Note: the PDK is modified. The flow below ran on ASAP7 with modified .lib files, in which the cells' delays, pin capacitances and power were randomly rescaled. The results are therefore not those of the original ASAP7. The other PDK files (.lef, .gds, wire RC) are unchanged.

### src/rtl/dbg_move_pkg.sv
// Shared types for the debug-side data mover scheduler.
package dbg_move_pkg;

  localparam int DESC_AW = 32;

  typedef struct packed {
    logic [DESC_AW-1:0] src;
    logic [DESC_AW-1:0] dest;
    logic [DESC_AW-1:0] len;
    logic [7:0]         mask;
  } move_desc_t;

  typedef enum logic [1:0] {
    ST_IDLE      = 2'd0,
    ST_LAUNCH    = 2'd1,
    ST_GUARD     = 2'd2,
    ST_WAIT_DONE = 2'd3
  } sched_state_e;

endpackage

### src/rtl/dbg_move_fifo.sv
// Synchronous descriptor FIFO; pointers carry an extra wrap bit so full/empty
// are distinguished without a separate counter.
module dbg_move_fifo
  import dbg_move_pkg::*;
#(
  parameter int DEPTH = 4
) (
  input  logic                   clk,
  input  logic                   rst_n,
  input  logic                   push,
  input  move_desc_t             push_data,
  input  logic                   pop,
  input  logic                   flush,
  output move_desc_t             head,
  output logic                   full,
  output logic                   empty,
  output logic [$clog2(DEPTH):0] count
);

  localparam int PW = $clog2(DEPTH);

  move_desc_t    mem [DEPTH];
  logic [PW:0]   wr_ptr;
  logic [PW:0]   rd_ptr;

  // Pointer update; flush discards everything queued on this edge
  always_ff @(posedge clk or negedge rst_n) begin
    if (!rst_n) begin
      wr_ptr <= '0;
      rd_ptr <= '0;
    end else if (flush) begin
      wr_ptr <= '0;
      rd_ptr <= '0;
    end else begin
      if (push && !full) begin
        wr_ptr <= wr_ptr + (PW+1)'(1);
      end
      if (pop && !empty) begin
        rd_ptr <= rd_ptr + (PW+1)'(1);
      end
    end
  end

  // Descriptor storage, written only when the push is actually taken
  always_ff @(posedge clk) begin
    if (push && !full && !flush) begin
      mem[wr_ptr[PW-1:0]] <= push_data;
    end
  end

  assign head  = mem[rd_ptr[PW-1:0]];
  assign count = wr_ptr - rd_ptr;
  assign empty = (wr_ptr == rd_ptr);
  assign full  = (wr_ptr[PW] != rd_ptr[PW]) && (wr_ptr[PW-1:0] == rd_ptr[PW-1:0]);

endmodule

### src/rtl/dbg_move_sched.sv
// Descriptor queue and sequencer: issues queued moves to the data mover one
// at a time, with a start pulse, done wait, timeout flag and completion count.
module dbg_move_sched
  import dbg_move_pkg::*;
#(
  parameter int ADDR_WIDTH = 32,
  parameter int DEPTH      = 4,
  parameter int TIMEOUT    = 4096
) (
  input  logic                    clk,
  input  logic                    rst_n,
  input  logic                    desc_valid,
  output logic                    desc_ready,
  input  logic [ADDR_WIDTH-1:0]   desc_src,
  input  logic [ADDR_WIDTH-1:0]   desc_dest,
  input  logic [ADDR_WIDTH-1:0]   desc_len,
  input  logic [7:0]              desc_mask,
  input  logic                    flush,
  input  logic                    clr_status,
  output logic [ADDR_WIDTH-1:0]   mv_src_addr,
  output logic [ADDR_WIDTH-1:0]   mv_dest_addr,
  output logic [ADDR_WIDTH-1:0]   mv_length,
  output logic [7:0]              mv_mask,
  output logic                    mv_en,
  input  logic                    mv_done,
  output logic                    busy,
  output logic [$clog2(DEPTH):0]  pending,
  output logic [15:0]             done_cnt,
  output logic                    timeout_err
);

  localparam int TW = $clog2(TIMEOUT + 1);

  sched_state_e  state;
  sched_state_e  state_next;
  move_desc_t    push_desc;
  move_desc_t    head;
  logic          full;
  logic          empty;
  logic          push;
  logic          pop;
  logic          launch;
  logic          null_done;
  logic          move_done;
  logic          tcnt_clr;
  logic          tcnt_inc;
  logic [TW-1:0] tcnt;

  // No push-through when full: a same-cycle pop does not free a slot
  assign desc_ready = !full && !flush;
  assign push       = desc_valid && desc_ready;
  assign push_desc  = '{src:  DESC_AW'(desc_src),
                        dest: DESC_AW'(desc_dest),
                        len:  DESC_AW'(desc_len),
                        mask: desc_mask};
  assign busy       = (state != ST_IDLE);

  dbg_move_fifo #(.DEPTH(DEPTH)) u_fifo (
    .clk       (clk),
    .rst_n     (rst_n),
    .push      (push),
    .push_data (push_desc),
    .pop       (pop),
    .flush     (flush),
    .head      (head),
    .full      (full),
    .empty     (empty),
    .count     (pending)
  );

  // Sequencer state register
  always_ff @(posedge clk or negedge rst_n) begin
    if (!rst_n) begin
      state <= ST_IDLE;
    end else begin
      state <= state_next;
    end
  end

  // Next state and per-cycle controls; flush suppresses any pop from IDLE
  always_comb begin
    state_next = state;
    pop        = 1'b0;
    launch     = 1'b0;
    null_done  = 1'b0;
    move_done  = 1'b0;
    tcnt_clr   = 1'b0;
    tcnt_inc   = 1'b0;
    case (state)
      ST_IDLE: begin
        if (!empty && !flush) begin
          pop = 1'b1;
          if (head.len != '0) begin
            launch     = 1'b1;
            state_next = ST_LAUNCH;
          end else begin
            null_done = 1'b1;
          end
        end
      end
      ST_LAUNCH: begin
        state_next = ST_GUARD;
      end
      ST_GUARD: begin
        tcnt_clr   = 1'b1;
        state_next = ST_WAIT_DONE;
      end
      ST_WAIT_DONE: begin
        if (mv_done) begin
          move_done  = 1'b1;
          state_next = ST_IDLE;
        end else begin
          tcnt_inc = 1'b1;
        end
      end
      default: begin
        state_next = ST_IDLE;
      end
    endcase
  end

  // Mover static inputs latch on launch and hold; enable is a single-cycle pulse
  always_ff @(posedge clk or negedge rst_n) begin
    if (!rst_n) begin
      mv_src_addr  <= '0;
      mv_dest_addr <= '0;
      mv_length    <= '0;
      mv_mask      <= '0;
      mv_en        <= 1'b0;
    end else begin
      mv_en <= launch;
      if (launch) begin
        mv_src_addr  <= ADDR_WIDTH'(head.src);
        mv_dest_addr <= ADDR_WIDTH'(head.dest);
        mv_length    <= ADDR_WIDTH'(head.len);
        mv_mask      <= head.mask;
      end
    end
  end

  // Wait-for-done cycle counter, saturating at the timeout limit
  always_ff @(posedge clk or negedge rst_n) begin
    if (!rst_n) begin
      tcnt <= '0;
    end else if (tcnt_clr) begin
      tcnt <= '0;
    end else if (tcnt_inc && (tcnt != TW'(TIMEOUT))) begin
      tcnt <= tcnt + TW'(1);
    end
  end

  // Sticky timeout flag, set as the counter reaches the limit; clear wins
  always_ff @(posedge clk or negedge rst_n) begin
    if (!rst_n) begin
      timeout_err <= 1'b0;
    end else if (clr_status) begin
      timeout_err <= 1'b0;
    end else if (tcnt_inc && (tcnt == TW'(TIMEOUT - 1))) begin
      timeout_err <= 1'b1;
    end
  end

  // Completion counter for real and null moves; wraps, clear wins
  always_ff @(posedge clk or negedge rst_n) begin
    if (!rst_n) begin
      done_cnt <= '0;
    end else if (clr_status) begin
      done_cnt <= '0;
    end else if (null_done || move_done) begin
      done_cnt <= done_cnt + 16'd1;
    end
  end

endmodule
### config.mk
export PLATFORM = asap7
export DESIGN_NAME = dbg_move_sched
export DESIGN_NICKNAME = d
export VERILOG_FILES = /design/src/rtl/dbg_move_pkg.sv /design/src/rtl/dbg_move_fifo.sv /design/src/rtl/dbg_move_sched.sv
export SDC_FILE = /design/constraint.sdc
export NUM_CORES = 1
export LEC_CHECK = 0
export BC_NLDM_LIB_FILES = /design/modified/asap7sc7p5t_AO_RVT_FF_nldm_211120.lib /design/modified/asap7sc7p5t_INVBUF_RVT_FF_nldm_220122.lib /design/modified/asap7sc7p5t_OA_RVT_FF_nldm_211120.lib /design/modified/asap7sc7p5t_SIMPLE_RVT_FF_nldm_211120.lib /design/modified/asap7sc7p5t_SEQ_RVT_FF_nldm_220123.lib
export BUFFER_PORTS_ARGS = -buffer_cell BUFx2_ASAP7_75t_R
export CORE_ASPECT_RATIO = 0.5
export CORE_MARGIN = 1.2
export CORE_UTILIZATION = 56
export CORNER = BC
export DETAILED_ROUTE_END_ITERATION = 10
export GPL_TIMING_DRIVEN = 0
export PLACE_DENSITY = 0.8
export SYNTH_ARGS = -nofsm -noshare
export SYNTH_HDL_FRONTEND = slang
export SYNTH_SLANG_ARGS = --single-unit
### constraint.sdc
# times in ps, capacitances in fF
create_clock -name clk -period 304 [get_ports clk]
set_input_delay 30.4 -clock clk [delete_from_list [all_inputs] [get_ports clk]]
set_output_delay 30.4 -clock clk [all_outputs]
set_load 2 [all_outputs]
### asap7_excerpts/config.mk
# From asap7/config.mk (excerpt)
# The design's config.mk overrides what is set with ?=.
export DONT_USE_CELLS          = *x1p*_ASAP7* *xp*_ASAP7*
export DONT_USE_CELLS          += SDF* ICG*
export PLACE_DENSITY ?= 0.60
export MIN_ROUTING_LAYER       ?= M2
export MIN_CLK_ROUTING_LAYER   ?= M4
export MAX_ROUTING_LAYER       ?= M7
### asap7_excerpts/tech.lef
# From asap7/lef/asap7_tech_1x_201209.lef (excerpt)
LAYER M2
  TYPE ROUTING ;
  DIRECTION HORIZONTAL ;
  WIDTH 0.018 ;
  PITCH 0.045 0.036 ;
END M2
LAYER M3
  TYPE ROUTING ;
  DIRECTION VERTICAL ;
  PITCH 0.036 ;
  WIDTH 0.018 ;
END M3
LAYER M4
  TYPE ROUTING ;
  DIRECTION HORIZONTAL ;
  PITCH 0.048 ;
  WIDTH 0.024 ;
END M4
LAYER M5
  TYPE ROUTING ;
  DIRECTION VERTICAL ;
  PITCH 0.048 ;
  WIDTH 0.024 ;
END M5
LAYER M6
  TYPE ROUTING ;
  DIRECTION HORIZONTAL ;
  PITCH 0.064 ;
  WIDTH 0.032 ;
END M6
LAYER M7
  TYPE ROUTING ;
  DIRECTION VERTICAL ;
  PITCH 0.064 ;
  WIDTH 0.032 ;
  TYPE ROUTING ;
  DIRECTION VERTICAL ;
END M7
# From asap7/lef/asap7sc7p5t_28_R_1x_220121a.lef (excerpt)
SITE asap7sc7p5t
  CLASS CORE ;
  SIZE 0.054 BY 0.270 ;
END asap7sc7p5t
### asap7_excerpts/setRC.tcl
# From asap7/setRC.tcl (excerpt)
# kohm/um and fF/um, for estimates until the routed wires are extracted.
set_layer_rc -layer M2 -resistance 4.62311E-02 -capacitance 1.84542E-01
set_layer_rc -layer M3 -resistance 3.63251E-02 -capacitance 1.53955E-01
set_layer_rc -layer M4 -resistance 2.03083E-02 -capacitance 1.89434E-01
set_layer_rc -layer M5 -resistance 1.93005E-02 -capacitance 1.71593E-01
set_layer_rc -layer M6 -resistance 1.18619E-02 -capacitance 1.76146E-01
set_layer_rc -layer M7 -resistance 1.25311E-02 -capacitance 1.47030E-01
set_wire_rc -signal -resistance 3.23151E-02 -capacitance 1.73323E-01
set_wire_rc -clock -resistance 5.13971E-02 -capacitance 1.44549E-01
### asap7_excerpts/modified/cells.lib
/* modified .lib: these are not the original PDK's values */
/* Excerpt of the modified library that the flow read. It holds, for a selection of cell families,
   the type with the most total area after synthesis of run 1. Some cells of the worst setup path
   after synthesis of run 1 are included. Some of that path's arcs have their delay table, with only
   the index points near the path's slews and loads. Of an arc's conditions, only those that set its
   delay on the path are kept. The other tables are samples, cut to their first index points. Units
   and nominal conditions, the same in each file, are given once. Other cells, attributes and tables
   are omitted. */
/* /design/modified/asap7sc7p5t_AO_RVT_FF_nldm_211120.lib (modified) */
library (asap7sc7p5t_AO_RVT_FF_nldm_211120) {
  delay_model : table_lookup;
  capacitive_load_unit (1,ff);
  leakage_power_unit : "1pW";
  time_unit : "1ps";
  voltage_unit : "1V";
  nom_voltage : 0.77;
  lu_table_template (delay_template_7x7_x1) {
    variable_1 : input_net_transition;
    variable_2 : total_output_net_capacitance;
  }
  power_lut_template (power_template_7x7_x1) {
    variable_1 : input_transition_time;
    variable_2 : total_output_net_capacitance;
  }
  cell (AO21x1_ASAP7_75t_R) {
    area : 0.08748;
    leakage_power () {
      value : 75.4539;
    }
    pin (Y) {
      direction : output;
      function : "(A1 * A2) + (B)";
      max_capacitance : 46.08;
      timing () {
        related_pin : "A1";
        timing_sense : positive_unate;
        timing_type : combinational;
        cell_rise (delay_template_7x7_x1) {
          index_1 ("5, 10, 20");
          index_2 ("0.72, 1.44, 2.88");
          values ( \
            "6.76803, 8.01658, 10.2529", \
            "7.24993, 8.50053, 10.7339", \
            "8.04782, 9.32129, 11.5784" \
          );
        }
      }
      internal_power () {
        related_pin : "B";
        when : "(!A1 * !A2)";
        rise_power (power_template_7x7_x1) {
          index_1 ("5, 10, 20");
          index_2 ("0.72, 1.44, 2.88");
          values ( \
            "0.112107, 0.117381, 0.121954", \
            "0.106724, 0.111064, 0.115798", \
            "0.103572, 0.107506, 0.112505" \
          );
        }
      }
    }
    pin (A1) {
      direction : input;
      capacitance : 0.725409;
    }
    pin (A2) {
      direction : input;
      capacitance : 0.741982;
    }
    pin (B) {
      direction : input;
      capacitance : 0.742322;
    }
  }
}
/* /design/modified/asap7sc7p5t_INVBUF_RVT_FF_nldm_220122.lib (modified) */
library (asap7sc7p5t_INVBUF_RVT_FF_nldm_211120) {
  lu_table_template (delay_template_7x7_x1) {
    variable_1 : input_net_transition;
    variable_2 : total_output_net_capacitance;
  }
  cell (BUFx2_ASAP7_75t_R) {
    area : 0.0729;
    leakage_power () {
      value : 77.411;
    }
    pin (Y) {
      direction : output;
      function : "A";
      max_capacitance : 92.16;
    }
    pin (A) {
      direction : input;
      capacitance : 0.623205;
    }
  }
  cell (BUFx6f_ASAP7_75t_R) {
    area : 0.1458;
    pin (Y) {
      direction : output;
      function : "A";
      max_capacitance : 184.32;
      timing () {
        related_pin : "A";
        timing_sense : positive_unate;
        timing_type : combinational;
        cell_fall (delay_template_7x7_x1) {
          index_1 ("5, 10");
          index_2 ("2.88, 5.76, 11.52");
          values ( \
            "9.32968, 10.6344, 12.827", \
            "10.6921, 11.9873, 14.196" \
          );
        }
      }
    }
    pin (A) {
      direction : input;
      capacitance : 1.43981;
    }
  }
  cell (INVx1_ASAP7_75t_R) {
    area : 0.04374;
    leakage_power () {
      value : 31.6377;
    }
    pin (Y) {
      direction : output;
      function : "!A";
      max_capacitance : 46.08;
      timing () {
        related_pin : "A";
        timing_sense : negative_unate;
        timing_type : combinational;
        cell_rise (delay_template_7x7_x1) {
          index_1 ("5, 10, 20");
          index_2 ("0.72, 1.44, 2.88");
          values ( \
            "2.67699, 3.69488, 5.68807", \
            "3.4388, 4.56165, 6.54586", \
            "4.5169, 6.00839, 8.35864" \
          );
        }
      }
    }
    pin (A) {
      direction : input;
      capacitance : 0.731576;
    }
  }
}
/* /design/modified/asap7sc7p5t_OA_RVT_FF_nldm_211120.lib (modified) */
library (asap7sc7p5t_OA_RVT_FF_nldm_211120) {
  lu_table_template (delay_template_7x7_x1) {
    variable_1 : input_net_transition;
    variable_2 : total_output_net_capacitance;
  }
  cell (OA211x2_ASAP7_75t_R) {
    area : 0.11664;
    leakage_power () {
      value : 109.87;
    }
    pin (Y) {
      direction : output;
      function : "(A1 * B * C) + (A2 * B * C)";
      max_capacitance : 92.16;
    }
    pin (A1) {
      direction : input;
      capacitance : 0.579048;
    }
    pin (A2) {
      direction : input;
      capacitance : 0.610348;
    }
    pin (B) {
      direction : input;
      capacitance : 0.467608;
    }
    pin (C) {
      direction : input;
      capacitance : 0.478569;
    }
  }
  cell (OA21x2_ASAP7_75t_R) {
    area : 0.10206;
    pin (Y) {
      direction : output;
      function : "(A1 * B) + (A2 * B)";
      max_capacitance : 92.16;
      timing () {
        related_pin : "A2";
        timing_sense : positive_unate;
        timing_type : combinational;
        cell_fall (delay_template_7x7_x1) {
          index_1 ("10, 20");
          index_2 ("1.44, 2.88");
          values ( \
            "10.2412, 11.6043", \
            "11.9212, 13.2908" \
          );
        }
      }
    }
    pin (A1) {
      direction : input;
      capacitance : 0.661642;
    }
    pin (A2) {
      direction : input;
      capacitance : 0.693884;
    }
    pin (B) {
      direction : input;
      capacitance : 0.680863;
    }
  }
  cell (OAI21x1_ASAP7_75t_R) {
    area : 0.11664;
    pin (Y) {
      direction : output;
      function : "(!A1 * !A2) + (!B)";
      max_capacitance : 46.08;
      timing () {
        related_pin : "B";
        timing_sense : negative_unate;
        timing_type : combinational;
        when : "(!A1 * A2)";
        cell_rise (delay_template_7x7_x1) {
          index_1 ("5, 10, 20");
          index_2 ("0.72, 1.44, 2.88");
          values ( \
            "2.52857, 3.10472, 4.2409", \
            "3.2314, 3.9634, 5.1755", \
            "4.20516, 5.2008, 6.78446" \
          );
        }
      }
    }
    pin (A1) {
      direction : input;
      capacitance : 1.32595;
    }
    pin (A2) {
      direction : input;
      capacitance : 1.15444;
    }
    pin (B) {
      direction : input;
      capacitance : 1.47541;
    }
  }
}
/* /design/modified/asap7sc7p5t_SIMPLE_RVT_FF_nldm_211120.lib (modified) */
library (asap7sc7p5t_SIMPLE_RVT_FF_nldm_250407) {
  lu_table_template (delay_template_7x7) {
    variable_1 : input_net_transition;
    variable_2 : total_output_net_capacitance;
  }
  power_lut_template (power_template_7x7) {
    variable_1 : input_transition_time;
    variable_2 : total_output_net_capacitance;
  }
  cell (AND3x1_ASAP7_75t_R) {
    area : 0.08748;
    cell_leakage_power : 45.7824;
    leakage_power () {
      value : 45.7824;
    }
    pin (Y) {
      direction : output;
      function : "(A * B * C)";
      max_capacitance : 46.08;
      timing () {
        related_pin : "A";
        timing_sense : positive_unate;
        timing_type : combinational;
        cell_rise (delay_template_7x7) {
          index_1 ("5, 10");
          index_2 ("0.72, 1.44");
          values ( \
            "8.17754, 9.5066", \
            "8.82948, 10.1511" \
          );
        }
      }
    }
    pin (A) {
      direction : input;
      capacitance : 0.79052;
    }
    pin (B) {
      direction : input;
      capacitance : 0.741061;
    }
    pin (C) {
      direction : input;
      capacitance : 0.780955;
    }
  }
  cell (FAx1_ASAP7_75t_R) {
    area : 0.20412;
    cell_leakage_power : 122.161;
    leakage_power () {
      value : 122.161;
    }
    pin (CON) {
      direction : output;
      function : "(!A * !B) + (!A * !CI) + (!B * !CI)";
      max_capacitance : 46.08;
      timing () {
        related_pin : "A";
        timing_sense : negative_unate;
        timing_type : combinational;
        cell_rise (delay_template_7x7) {
          index_1 ("5, 10");
          index_2 ("0.72, 1.44");
          values ( \
            "10.5346, 13.3695", \
            "11.5503, 14.3948" \
          );
        }
      }
    }
    pin (SN) {
      direction : output;
      function : "(A * B * !CI) + (A * !B * CI) + (!A * B * CI) + (!A * !B * !CI)";
      max_capacitance : 46.08;
    }
    pin (A) {
      direction : input;
      capacitance : 1.96155;
    }
    pin (B) {
      direction : input;
      capacitance : 2.1523;
    }
    pin (CI) {
      direction : input;
      capacitance : 1.58524;
    }
  }
  cell (NAND2x1_ASAP7_75t_R) {
    area : 0.08748;
    cell_leakage_power : 81.7855;
    leakage_power () {
      value : 81.7855;
    }
    pin (Y) {
      direction : output;
      function : "(!A) + (!B)";
      max_capacitance : 46.08;
      timing () {
        related_pin : "A";
        timing_sense : negative_unate;
        timing_type : combinational;
        cell_rise (delay_template_7x7) {
          index_1 ("5, 10");
          index_2 ("0.72, 1.44");
          values ( \
            "6.82435, 8.58634", \
            "8.2667, 10.0392" \
          );
        }
      }
    }
    pin (A) {
      direction : input;
      capacitance : 1.12214;
    }
    pin (B) {
      direction : input;
      capacitance : 1.12377;
    }
  }
  cell (NOR2x1_ASAP7_75t_R) {
    area : 0.08748;
    cell_leakage_power : 29.8174;
    leakage_power () {
      value : 29.8174;
    }
    pin (Y) {
      direction : output;
      function : "(!A * !B)";
      max_capacitance : 46.08;
      timing () {
        related_pin : "A";
        timing_sense : negative_unate;
        timing_type : combinational;
        cell_rise (delay_template_7x7) {
          index_1 ("5, 10, 20");
          index_2 ("0.72, 1.44, 2.88");
          values ( \
            "5.76612, 7.3715, 10.5114", \
            "6.80184, 8.45846, 11.6141", \
            "8.13618, 10.1113, 13.6177" \
          );
        }
      }
      internal_power () {
        related_pin : "B";
        rise_power (power_template_7x7) {
          index_1 ("5, 10, 20");
          index_2 ("0.72, 1.44");
          values ( \
            "0.507016, 0.518733", \
            "0.493989, 0.503706", \
            "0.491687, 0.496617" \
          );
        }
      }
    }
    pin (A) {
      direction : input;
      capacitance : 1.28554;
    }
    pin (B) {
      direction : input;
      capacitance : 1.30294;
    }
  }
  cell (OR3x1_ASAP7_75t_R) {
    area : 0.08748;
    cell_leakage_power : 93.9206;
    leakage_power () {
      value : 93.9206;
    }
    pin (Y) {
      direction : output;
      function : "(A) + (B) + (C)";
      max_capacitance : 46.08;
    }
    pin (A) {
      direction : input;
      capacitance : 0.562178;
    }
    pin (B) {
      direction : input;
      capacitance : 0.527341;
    }
    pin (C) {
      direction : input;
      capacitance : 0.55579;
    }
  }
  cell (OR4x1_ASAP7_75t_R) {
    area : 0.10206;
    pin (Y) {
      direction : output;
      function : "(A) + (B) + (C) + (D)";
      max_capacitance : 46.08;
      timing () {
        related_pin : "D";
        timing_sense : positive_unate;
        timing_type : combinational;
        cell_fall (delay_template_7x7) {
          index_1 ("10, 20");
          index_2 ("1.44, 2.88");
          values ( \
            "14.2825, 16.5865", \
            "15.0244, 17.3283" \
          );
        }
      }
    }
    pin (A) {
      direction : input;
      capacitance : 0.56496;
    }
    pin (B) {
      direction : input;
      capacitance : 0.527735;
    }
    pin (C) {
      direction : input;
      capacitance : 0.526607;
    }
    pin (D) {
      direction : input;
      capacitance : 0.542181;
    }
  }
  cell (OR4x2_ASAP7_75t_R) {
    area : 0.11664;
    pin (Y) {
      direction : output;
      function : "(A) + (B) + (C) + (D)";
      max_capacitance : 92.16;
      timing () {
        related_pin : "D";
        timing_sense : positive_unate;
        timing_type : combinational;
        cell_fall (delay_template_7x7) {
          index_1 ("5, 10, 20");
          index_2 ("2.88, 5.76, 11.52");
          values ( \
            "17.0927, 19.6625, 23.8704", \
            "17.4877, 20.0554, 24.2629", \
            "18.2055, 20.775, 24.9857" \
          );
        }
      }
    }
    pin (A) {
      direction : input;
      capacitance : 0.56498;
    }
    pin (B) {
      direction : input;
      capacitance : 0.528014;
    }
    pin (C) {
      direction : input;
      capacitance : 0.526047;
    }
    pin (D) {
      direction : input;
      capacitance : 0.541555;
    }
  }
  cell (OR5x1_ASAP7_75t_R) {
    area : 0.11664;
    pin (Y) {
      direction : output;
      function : "(A) + (B) + (C) + (D) + (E)";
      max_capacitance : 46.08;
      timing () {
        related_pin : "D";
        timing_sense : positive_unate;
        timing_type : combinational;
        cell_fall (delay_template_7x7) {
          index_1 ("5, 10");
          index_2 ("0.72, 1.44");
          values ( \
            "15.1975, 16.7532", \
            "15.6549, 17.2114" \
          );
        }
      }
    }
    pin (A) {
      direction : input;
      capacitance : 0.487912;
    }
    pin (B) {
      direction : input;
      capacitance : 0.449331;
    }
    pin (C) {
      direction : input;
      capacitance : 0.447608;
    }
    pin (D) {
      direction : input;
      capacitance : 0.447957;
    }
    pin (E) {
      direction : input;
      capacitance : 0.483018;
    }
  }
  cell (TIEHIx1_ASAP7_75t_R) {
    area : 0.04374;
    cell_leakage_power : 0.925385;
    leakage_power () {
      value : 0.925385;
    }
    pin (H) {
      direction : output;
      function : "1";
    }
  }
  cell (XNOR2x2_ASAP7_75t_R) {
    area : 0.16038;
    cell_leakage_power : 200.675;
    leakage_power () {
      value : 200.675;
    }
    pin (Y) {
      direction : output;
      function : "(A * B) + (!A * !B)";
      max_capacitance : 92.16;
      timing () {
        related_pin : "A";
        timing_sense : non_unate;
        timing_type : combinational;
        cell_rise (delay_template_7x7) {
          index_1 ("5, 10");
          index_2 ("1.44, 2.88");
          values ( \
            "17.625, 19.5523", \
            "18.6071, 20.539" \
          );
        }
      }
    }
    pin (A) {
      direction : input;
      capacitance : 1.0606;
    }
    pin (B) {
      direction : input;
      capacitance : 0.994053;
    }
  }
}
/* /design/modified/asap7sc7p5t_SEQ_RVT_FF_nldm_220123.lib (modified) */
library (asap7sc7p5t_SEQ_RVT_FF_nldm_220123) {
  lu_table_template (delay_template_7x7) {
    variable_1 : input_net_transition;
    variable_2 : total_output_net_capacitance;
  }
  power_lut_template (passive_power_template_7x1) {
    variable_1 : input_transition_time;
  }
  cell (DFFASRHQNx1_ASAP7_75t_R) {
    area : 0.37908;
    pin (QN) {
      direction : output;
      function : "IQN";
      max_capacitance : 46.08;
      timing () {
        related_pin : "CLK";
        timing_sense : non_unate;
        timing_type : rising_edge;
        cell_fall (delay_template_7x7) {
          index_1 ("5, 10");
          index_2 ("0.72, 1.44, 2.88");
          values ( \
            "24.47, 27.0953, 31.3269", \
            "25.4966, 28.1252, 32.3573" \
          );
        }
      }
    }
    pin (CLK) {
      direction : input;
      capacitance : 0.578625;
    }
    pin (D) {
      direction : input;
      capacitance : 0.716943;
    }
    pin (RESETN) {
      direction : input;
      capacitance : 0.923345;
    }
    pin (SETN) {
      direction : input;
      capacitance : 1.33913;
    }
    ff (IQN,IQNN) {
      clear : "!SETN";
      clocked_on : "CLK";
      next_state : "!D";
      preset : "!RESETN";
    }
  }
  cell (DFFHQNx1_ASAP7_75t_R) {
    area : 0.2916;
    leakage_power () {
      value : 189.879;
    }
    pin (QN) {
      direction : output;
      function : "IQN";
      max_capacitance : 46.08;
    }
    pin (CLK) {
      direction : input;
      capacitance : 0.600311;
      internal_power () {
        when : "(!D * !QN)";
        fall_power (passive_power_template_7x1) {
          index_1 ("5, 10");
          values ( \
            "0.627747, 0.62268" \
          );
        }
      }
    }
    pin (D) {
      direction : input;
      capacitance : 0.714552;
    }
    ff (IQN,IQNN) {
      clocked_on : "CLK";
      next_state : "!D";
    }
  }
}
The following results are with the modified .lib, not the original.
Word level (Yosys, flattened, before mapping)
Memory sizes are Yosys's and may differ from the RTL's.
Index checks and enable logic that the tools add are counted.
{"block": "op_classes", "addsub": 5, "mux": 29, "reduce_logical": 22, "eq_ne": 11}
{"cell": "two-way mux 16 bit", "n": 2}
{"cell": "nonzero test 32 bit", "n": 1}
{"cell": "two-way mux 13 bit", "n": 2}
{"cell": "two-way mux 1 bit", "n": 17}
{"cell": "adder 16 x 1 -> 16 bit (second input constant)", "n": 1}
{"cell": "adder 13 x 1 -> 13 bit (second input constant)", "n": 1}
{"cell": "== test 13 x 12 -> 1 bit (second input constant)", "n": 1}
{"cell": "inequality test 13 bit (second input constant)", "n": 1}
{"cell": "two-way mux 3 bit", "n": 4}
{"cell": "nonzero test 2 bit", "n": 6}
{"cell": "logical AND 1 bit", "n": 9}
{"cell": "one-hot mux 2 bit (4 select lines)", "n": 1}
{"cell": "adder 3 x 1 -> 3 bit (second input constant)", "n": 2}
{"cell": "two-way mux 2 bit", "n": 3}
{"cell": "inequality test 2 bit (second input constant)", "n": 3}
{"cell": "== test 2 bit (second input constant)", "n": 2}
{"cell": "== test 3 bit", "n": 1}
{"cell": "logical NOT 1 bit", "n": 3}
{"cell": "AND reduction 3 bit", "n": 1}
{"cell": "subtractor 3 bit", "n": 1}
{"cell": "== test 2 x 1 -> 1 bit (second input constant)", "n": 1}
{"cell": "== test 2 bit", "n": 1}
{"cell": "logical NOT 2 bit", "n": 1}
{"cell": "logical OR 1 bit", "n": 1}
{"cell": "inequality test 1 bit", "n": 1}
{"block": "totals", "ramBits": 416, "register_bits": 143, "n_memories": 1, "input_bits": 110, "word_cells": 79}
{"name": "u_fifo.mem", "depth": 4, "width": 104, "rd": 1, "rd_ports_with_merged_regs": 0, "write_ports": 1, "line": "dbg_move_fifo.sv:22", "source": "move_desc_t mem [DEPTH];"}

Logic depth before layout (Yosys ltp)
Gate-level depths: netlist of run 1.
{"block": "depth", "depth_word": 9, "depth_mapped": 13, "mapped_depth_nobuf": 8}

Modules after synthesis
A second synthesis of run 1 with hierarchy kept.
{"block": "hier_totals", "hier_cells": 2788, "area_unflattened_um2": 393.354}
{"mod": "dbg_move_fifo", "cells_per_inst": 2136, "seq_area_each_um2": 123.580, "area_per_inst_um2": 299.036, "n_inst": 1}
{"mod": "dbg_move_sched", "cells_per_inst": 652, "seq_area_each_um2": 51.934, "area_per_inst_um2": 94.318, "n_inst": 1}

Least setup slack after synthesis of run 1
OpenSTA, ideal clock, no wires.
{"block": "synth_timing", "path_kind": "reg-to-reg", "from": "reg u_fifo.rd_ptr[1]", "to": "reg done_cnt[14]", "stages_incl_launch_ff": 13, "path_buffers": 5, "setup_ps": 9.9, "t_arrival_ps": 190.2, "required_ps": 294.1, "setup_slack_ps": 104.0, "path_cell_list": "DFFASRHQNx1 > BUFx3 > BUFx6f > BUFx3 > OA211x2 > OR4x1 > OR5x1 > OR4x2 > OA21x2 > BUFx3 > BUFx3 > OR4x1 > OAI21x1"}
{"block": "synth_between", "elab_chain_len": 7, "elab_cells_between_ends": 10, "classes_between": "eq/ne (1); mux (3); reduce/logical (5); memory (1)"}
{"item": "start: declaration", "line": "dbg_move_fifo.sv:24", "source": "logic [PW:0] rd_ptr;"}
{"item": "start signal: assignment", "line": "dbg_move_fifo.sv:39", "source": "rd_ptr <= rd_ptr + (PW+1)'(1);"}
{"item": "memory (4 x 104 bit) / == test 3 bit (equally long branches)"}
{"item": "nonzero test 32 bit / logical NOT 1 bit (equally long branches)", "line": "dbg_move_sched.sv:93, dbg_move_sched.sv:91"}
{"item": "two-way mux 1 bit / logical AND 1 bit (equally long branches)", "line": "dbg_move_sched.sv:93, dbg_move_sched.sv:91"}
{"item": "two-way mux 1 bit (*)", "line": "dbg_move_sched.sv:91", "source": "if (!empty && !flush) begin"}
{"item": "two-way mux 1 bit (*)", "line": "dbg_move_sched.sv:89", "source": "case (state)"}
{"item": "logical OR 1 bit (*)", "line": "dbg_move_sched.sv:169", "source": "end else if (null_done || move_done) begin"}
{"item": "nonzero test 2 bit (no line) (*)"}
{"item": "end signal: assignment", "line": "dbg_move_sched.sv:170", "source": "done_cnt <= done_cnt + 16'd1;"}
{"item": "end: declaration", "line": "dbg_move_sched.sv:28", "source": "output logic [15:0] done_cnt,"}
Every way passes the cells marked *; elsewhere a longest branch is shown, timed or not.
A chain may end at the register's enable or synchronous reset.

Worst setup path after layout of run 1
{"block": "layout_timing", "from": "reg u_fifo.rd_ptr[0]", "to": "out pending[2]"}
{"block": "layout_between", "elab_chain_len": 1}
{"item": "subtractor 3 bit", "line": "dbg_move_fifo.sv:52", "source": "assign count = wr_ptr - rd_ptr;"}
{"item": "end: declaration", "line": "dbg_move_sched.sv:27", "source": "output logic [$clog2(DEPTH):0] pending,"}
No other way between the ends.

The excerpt's cells in the synthesized netlist of run 1
{"cell_type": "DFFHQNx1", "n": 416, "total_area_um2": 121.306}
{"cell_type": "DFFASRHQNx1", "n": 143, "total_area_um2": 54.208}
{"cell_type": "AO21x1", "n": 443, "total_area_um2": 38.754}
{"cell_type": "NOR2x1", "n": 431, "total_area_um2": 37.704}
{"cell_type": "OA211x2", "n": 208, "total_area_um2": 24.261}
{"cell_type": "NAND2x1", "n": 218, "total_area_um2": 19.071}
{"cell_type": "INVx1", "n": 341, "total_area_um2": 14.915}
{"cell_type": "BUFx2", "n": 154, "total_area_um2": 11.227}
{"cell_type": "OA21x2", "n": 107, "total_area_um2": 10.920}
{"cell_type": "OR3x1", "n": 114, "total_area_um2": 9.973}
{"cell_type": "AND3x1", "n": 20, "total_area_um2": 1.750}
{"cell_type": "OAI21x1", "n": 15, "total_area_um2": 1.750}
{"cell_type": "OR4x1", "n": 17, "total_area_um2": 1.735}
{"cell_type": "OR5x1", "n": 8, "total_area_um2": 0.933}
{"cell_type": "BUFx6f", "n": 5, "total_area_um2": 0.729}
{"cell_type": "XNOR2x2", "n": 4, "total_area_um2": 0.642}
{"cell_type": "FAx1", "n": 1, "total_area_um2": 0.204}
{"cell_type": "OR4x2", "n": 1, "total_area_um2": 0.117}
{"cell_type": "TIEHIx1", "n": 1, "total_area_um2": 0.044}
{"cell_type": "other types (13)", "n": 78, "total_area_um2": 7.990}
{"cell_type": "all cells", "n": 2725, "total_area_um2": 358.231}

Cell delays on the worst setup path before layout of run 1
OpenSTA, ideal clock, no wires.
{"block": "synth_path_start", "path_kind": "reg-to-reg", "launch_clk_at_ps": 0.0}
{"cell_type": "DFFASRHQNx1", "pins": "CLK to QN", "edges": "rise to fall", "input_slew_ps": 0.0, "fanout": 2, "load_cap_fF": 2.71, "cell_delay_ps": 29.8, "out_arrival_ps": 29.8}
{"cell_type": "BUFx3", "pins": "A to Y", "edges": "fall to fall", "input_slew_ps": 17.4, "fanout": 5, "load_cap_fF": 4.18, "cell_delay_ps": 15.1, "out_arrival_ps": 44.9}
{"cell_type": "BUFx6f", "pins": "A to Y", "edges": "fall to fall", "input_slew_ps": 8.4, "fanout": 10, "load_cap_fF": 10.28, "cell_delay_ps": 13.3, "out_arrival_ps": 58.2}
{"cell_type": "BUFx3", "pins": "A to Y", "edges": "fall to fall", "input_slew_ps": 9.7, "fanout": 10, "load_cap_fF": 7.48, "cell_delay_ps": 15.6, "out_arrival_ps": 73.8}
{"cell_type": "OA211x2", "pins": "A2 to Y", "edges": "fall to fall", "input_slew_ps": 12.4, "fanout": 2, "load_cap_fF": 1.06, "cell_delay_ps": 13.2, "out_arrival_ps": 86.9}
{"cell_type": "OR4x1", "pins": "B to Y", "edges": "fall to fall", "input_slew_ps": 5.8, "fanout": 1, "load_cap_fF": 0.45, "cell_delay_ps": 11.2, "out_arrival_ps": 98.1}
{"cell_type": "OR5x1", "pins": "D to Y", "edges": "fall to fall", "input_slew_ps": 4.2, "fanout": 1, "load_cap_fF": 0.54, "cell_delay_ps": 14.7, "out_arrival_ps": 112.8}
{"cell_type": "OR4x2", "pins": "D to Y", "edges": "fall to fall", "input_slew_ps": 5.1, "fanout": 4, "load_cap_fF": 5.40, "cell_delay_ps": 19.4, "out_arrival_ps": 132.2}
{"cell_type": "OA21x2", "pins": "A2 to Y", "edges": "fall to fall", "input_slew_ps": 11.0, "fanout": 1, "load_cap_fF": 0.75, "cell_delay_ps": 9.8, "out_arrival_ps": 141.9}
{"cell_type": "BUFx3", "pins": "A to Y", "edges": "fall to fall", "input_slew_ps": 3.8, "fanout": 10, "load_cap_fF": 7.68, "cell_delay_ps": 14.2, "out_arrival_ps": 156.1}
{"cell_type": "BUFx3", "pins": "A to Y", "edges": "fall to fall", "input_slew_ps": 12.7, "fanout": 10, "load_cap_fF": 8.09, "cell_delay_ps": 16.7, "out_arrival_ps": 172.8}
{"cell_type": "OR4x1", "pins": "D to Y", "edges": "fall to fall", "input_slew_ps": 13.2, "fanout": 1, "load_cap_fF": 1.48, "cell_delay_ps": 14.6, "out_arrival_ps": 187.4}
{"cell_type": "OAI21x1", "pins": "B to Y", "edges": "fall to rise", "input_slew_ps": 6.8, "fanout": 1, "load_cap_fF": 0.72, "cell_delay_ps": 2.8, "out_arrival_ps": 190.2}
{"block": "synth_capture", "t_arrival_ps": 190.2, "required_ps": 294.1, "setup_slack_ps": 104.0}

The following results are with the modified .lib, not the original.
==> impl_metrics.py, run 1 <==
metrics = {
    "timing": {
        "worst_pin_slew_ps": 193,
        "finalMaxSlewViolations": 0,
        "setup-violations-final": 0,
        "post-route-min-period_ps": 286,
        "setup_tns_ps": 0,
        "slew_headroom_pct": 39.8,
        "fmax_ghz": 3.49,
        "rsz0062_at_grt": "no",
        "period_share_pct": 94.1,
        "final_hold_viol_count": 0,
        "skew_ps": 10.8,
    },
    "layout": {
        "multi_input_area_sq_um": 152,
        "seq_area_sq_um": 176,
        "area_delta_synth_final_pct": 19.8,
        "nFillCells": 3122,
        "num-nets-final": 3673,
        "diodes": 0,
        "drive_gt1_share_pct": 35.1,
        "final_cell_area_sq_um": 429,
        "utilization_pct": 68.5,
    },
    "drt": {
        "route.antenna.remaining_nets": 0,
        "routedWlPerCell_um": 2.29,
        "drc_errors": 0,
        "detail_route.wirelength_um": 8590,
        "vias": 27500,
        "drtIter0Drc": 867,
        "drtPass1Iterations": 4,
        "vias_per_cell": 7.34,
    },
    "place": {
        "place_congestion": 0.617,
        "port-buffer-count": 234,
        "hpwl_um": 5880,
        "place_area_sq_um": 387,
    },
    "run": {
        "max_cap_viol_count": 0,
    },
    "critical_path": {
        "required_ps": 274,
        "path_max_fanout": 10,
        "cp-end-kind": "output port",
        "critical_path_class": "reg2out",
        "worstSetupStartpointType": "flip-flop",
        "arrival_ps": 256,
    },
    "pwr": {
        "power_density_nw_per_um2": 25100,
        "irDropWorstVdd_mv": 9.40,
        "power_leakage_nw": 251,
        "p_total_mw": 10.8,
    },
    "clocking": {
        "clk_pin_slew_worst_paths_ps": 14,
        "cts.sinks": 559,
        "cts-root-buf": "BUFx8",
        "cts_max_path_buffers": 3,
        "numCtsBuffers": 25,
        "h-tree-depth": 1,
        "cts_tree": "done",
        "clk_latency_ps": 65,
    },
    "synth": {
        "netlist_area_sq_um": 358,
        "synth_common_cells": "AO21x1 (443), NOR2x1 (431), DFFHQNx1 (416), INVx1 (341), NAND2x1 (218)",
        "synth_most_common_cell": "AO21x1",
        "synthCells": 2725,
        "synth_seq_cells": 559,
        "synthTopCellsByArea": "DFFHQNx1 (34%), DFFASRHQNx1 (15%), AO21x1 (11%)",
        "synth.top_cell.area_share_pct": 33.9,
        "synth-warning-count": 1,
        "synth_top_area_cell": "DFFHQNx1",
        "ys_types": 32,
        "avgSynthCellArea_sq_um": 0.131,
        "synth-main-ff-cell": "DFFHQNx1",
        "ys_seq_area_share_pct": 49.0,
        "synth_async_sr_flop_share_pct": 25.6,
    },
    "hold_path": {
        "hp-class": "in2reg",
    },
    "outcome": {
        "status": "finished clean",
    },
    "floorplanning": {
        "core_sq_um": 626,
        "fp.dieH_um": 20.3,
        "dieArea_sq_um": 774,
        "rows": 65,
        "start_util_pct": 57.2,
        "io_pins": 237,
        "die_x_um": 38.2,
    },
    "global_route": {
        "grt_usage_pct": 13.1,
        "grt_pass1_wl_um": 13100,
        "grt-ovfl-total": 0,
        "grt_pass1_vias": 25200,
        "grt_max_degree": 54,
    },
}
[repair_timing]
item	4_1_cts	5_1_grt
gates resized for setup	0	0
endpoints found under the hold margin	474	3
hold buffers	431	1
setup buffers	0	0
[cell families after synthesis]
family	share of synthesized area, %
flip-flops	49.0
other	0.0122
AO/OA/AOI/OAI	21.4
adder cells (fa/ha/maj)	0.0570
XOR/XNOR	0.269
buffers and inverters	8.53
AND/OR/NAND/NOR	20.7
[path summary, 6_finish.rpt]
check	depth (start not counted)	end	from	slack (ps)
worst min-delay path	4	u_fifo.mem[3][103]	desc_src[31]	3
worst max register to register	12	mv_length[17]	u_fifo.rd_ptr[1]	48
worst max-delay path	9	pending[2]	u_fifo.rd_ptr[0]	18
worst min register to register	1	done_cnt[14]	done_cnt[14]	26
max in group asynchronous	5	mv_length[2]	rst_n	212
min in group asynchronous	4	mv_dest_addr[26]	rst_n	4
[worst max-delay path, cell delays in order (launching register included)]
cell and delay [ps]:
DFFASRHQNx1 26, BUFx3 16, INVx1 11, BUFx2 21
BUFx2 26, BUFx2 25, NAND2x1 10, FAx1 14
XNOR2x2 23, BUFx2 12
[per-layer routing]
| layer | track usage [%] | routed length [um] | up-vias |
|---|---|---|---|
| M1 | - | - | 10400 |
| M2 | 30.2 | 2940 | 14800 |
| M3 | 28.1 | 4310 | 1995 |
| M4 | 2.77 | 1010 | 305 |
| M5 | 2.79 | 324 | 14 |
| M6 | 0 | 10 | 0 |
| M7 | 0 | 0 | - |
[cell type report]
cell class	instances	area share, %
clock buffer	35	2.29
tap	163	1.11
clock inverter	10	0.204
inverter	342	3.49
sequential	559	40.9
timing repair buffer	668	11.5
tie	143	1.46
multi-input combinational	1627	35.5
buffer	196	3.63
[layout by cell type, fill, tap and decap left out, types with 20 or more instances in the layout]
master       count
TIEHIx1        143
NAND2x1        218
OA21x2         107
OA211x2        208
INVx1          341
BUFx2          820
DFFHQNx1       416
AO21x1         443
OR3x1          114
DFFASRHQNx1    143
BUFx16f         24
BUFx3           30
AND3x1          20
NOR2x1         431
[through the flow]
step | hold WS (ps) | setup slack, ps | std cells
finish | 3.30 | 17.9 | 3743
global route | 0.254 | 5.41 | 3743
CTS | 0.263 | 14.8 | 3742
detailed placement | 25.9 | 67.8 | 3266
global placement | 25.2 | 65.9 | 3264
floorplan | 19.1 | 104 | 2867
[flip-flops by register name, indices dropped and copies added (netlist names)]
signal         flops
mv_dest_addr      32
u_fifo.rd_ptr      3
mv_mask            8
mv_length         32
u_fifo.mem       416
state              2
mv_src_addr       32
timeout_err        1
done_cnt          16
u_fifo.wr_ptr      3
tcnt              13
mv_en              1
[power by group]
part           switching, mW  leakage [nW]  internal (mW)  total [mW]
logic                   1.81           142           2.16        3.97
clock network           1.06          9.31          0.921        1.98
registers              0.822          99.2           3.98        4.80
Note: power is estimated with default switching activity, not from simulation.
==> run 2, diff against run 1 <==
Clock period 304 ps to 320 ps, I/O delays scaled along.
The following results are with the modified .lib, not the original.
==> run 2 against run 1 <==
Effect of this change:
- clock skew grew 0.10 ps
- wire length decreased by 0.15%
- hold slack got worse by 0.37 ps
- sequential share of layout area increased by 0.070 points
- design area is 0.17% lower
- clock power fell by 5%
- global-route usage about the same
- cell count shrank 0.27%
- critical path type unchanged
- critical endpoint unchanged
- largest cell class unchanged
- largest power group unchanged
==> impl_metrics.py, run 2 (synthesized netlist as in run 1, its figures left out) <==
metrics = {
    "timing": {
        "finalMaxSlewViolations": 0,
        "setup_slack_ps": 31.9,
        "setup_tns_ps": 0,
        "rsz0062_at_grt": "no",
        "final_hold_viol_count": 0,
        "holdWs_ps": 2.93,
        "period_share_pct": 90.0,
        "post-route-min-period_ps": 288,
        "skew_ps": 10.9,
        "worst_pin_slew_ps": 217,
        "setup-violations-final": 0,
        "fmax_ghz": 3.47,
        "slew_headroom_pct": 32.1,
    },
    "critical_path": {
        "r2r_end": "mv_length[17]",
        "ff2ff_path_depth": 12,
        "worst-r2r-setup-slack_ps": 67,
        "arrival_ps": 256,
        "cp-end-kind": "output port",
        "r2r_start": "u_fifo.rd_ptr[1]",
        "path_max_fanout": 10,
        "required_ps": 288,
        "critical_path_class": "reg2out",
        "worstSetupStartpointType": "flip-flop",
    },
    "clocking": {
        "cts.sinks": 559,
        "cts_resized": 0,
        "numCtsBuffers": 25,
        "cts_tree": "done",
        "h-tree-depth": 1,
        "cts_setup_buffers": 0,
        "cts-root-buf": "BUFx8",
        "hold_buffers": 421,
        "clk_pin_slew_worst_paths_ps": 15,
        "cts_max_path_buffers": 3,
        "clk_latency_ps": 65,
    },
    "floorplanning": {
        "core_sq_um": 626,
        "die_x_um": 38.2,
        "dieArea_sq_um": 774,
        "rows": 65,
        "io_pins": 237,
        "fp.dieH_um": 20.3,
        "start_util_pct": 57.2,
    },
    "layout": {
        "largest_reg_flops": 416,
        "nFillCells": 3127,
        "drive_gt1_share_pct": 34.9,
        "final_cell_mix": "BUFx2 (810), AO21x1 (443), NOR2x1 (431)",
        "num-nets-final": 3663,
        "area_delta_synth_final_pct": 19.6,
        "final_common_cell": "BUFx2",
        "diodes": 0,
    },
    "drt": {
        "vias": 27300,
        "drtPass1Iterations": 7,
        "route.antenna.remaining_nets": 0,
        "drtIter0Drc": 847,
        "routedWlPerCell_um": 2.30,
        "detail_route.wirelength_um": 8580,
        "drc_errors": 0,
        "vias_per_cell": 7.32,
    },
    "pwr": {
        "irDropWorstVdd_mv": 8.99,
        "p_total_mw": 10.2,
        "power_leakage_nw": 251,
        "power_density_nw_per_um2": 23800,
    },
    "hold_path": {
        "hp-class": "in2reg",
        "holdPathStages": 4,
        "holdCritStartpoint": "desc_mask[5]",
        "holdPathEnd": "u_fifo.mem[0][5]",
    },
    "run": {
        "max_cap_viol_count": 0,
    },
    "place": {
        "hpwl_um": 5880,
        "post-place-ws_ps": 83.8,
        "place_congestion": 0.617,
        "port-buffer-count": 234,
    },
    "global_route": {
        "grt_usage_pct": 13.1,
        "grt_pass1_wl_um": 13100,
        "grt_pass1_vias": 25100,
        "grt-ovfl-total": 0,
        "grt_max_degree": 54,
    },
    "outcome": {
        "status": "finished clean",
    },
}
run 2: cell count changes in the layout (fill, tap and decap cells not counted):
cell,previous run,this run
BUFx2,820,810
run 2: area by class of cell:
cell class | count | area [sq um] | share of cell area (%)
clock inverters | 10 | 0.875 | 0.204
flip-flops and latches | 559 | 176 | 41.0
inverters | 342 | 15.0 | 3.50
repair buffers | 658 | 48.5 | 11.3
plain buffers | 196 | 15.6 | 3.64
well taps | 163 | 4.75 | 1.11
clock buffers | 35 | 9.81 | 2.29
tie cells | 143 | 6.25 | 1.46
multi-input cells | 1627 | 152 | 35.5
run 2: metrics by stage:
| stage | instance area (sq um) | cells | utilization [%] |
|---|---|---|---|
| floorplan | 364 | 2867 | - |
| global placement | 386 | 3264 | 61.7 |
| detailed placement | 387 | 3266 | 61.8 |
| CTS | 428 | 3732 | 68.4 |
| global route | 428 | 3733 | 68.4 |
| finish | 428 | 3733 | 68.4 |
run 2: worst max-delay path by stage:
stage                     slack [ps]             start       endpoint
final                             32  u_fifo.rd_ptr[0]     pending[2]
after global routing              20  u_fifo.rd_ptr[0]     pending[2]
after CTS                         29  u_fifo.rd_ptr[0]     pending[2]
after detailed placement          84  u_fifo.rd_ptr[1]  mv_length[17]
after global placement            82  u_fifo.rd_ptr[1]  mv_length[17]
after floorplan                  120  u_fifo.rd_ptr[1]   done_cnt[14]
run 2: critical path, cell delays in order (launching register included):
cell	delay, ps
DFFASRHQNx1	26
BUFx3	16
INVx1	11
BUFx2	21
BUFx2	27
BUFx2	25
NAND2x1	10
FAx1	14
XNOR2x2	23
BUFx2	12
run 2: routing by layer:
| layer | GRT usage, % | up-vias | wire [um] |
|---|---|---|---|
| M1 | - | 10400 | - |
| M2 | 30.2 | 14800 | 2970 |
| M5 | 2.97 | 4 | 340 |
| M6 | 0 | 0 | 4 |
| M7 | 0 | - | 0 |
| M3 | 27.9 | 1944 | 4280 |
| M4 | 2.67 | 275 | 985 |
run 2: where the power goes:
group / leakage (nW) / switching [mW] / internal (mW)
logic: 142 / 1.71 / 2.05
clock network: 9.31 / 1.01 / 0.875
registers: 99.2 / 0.781 / 3.78
total: 251 / 3.50 / 6.71
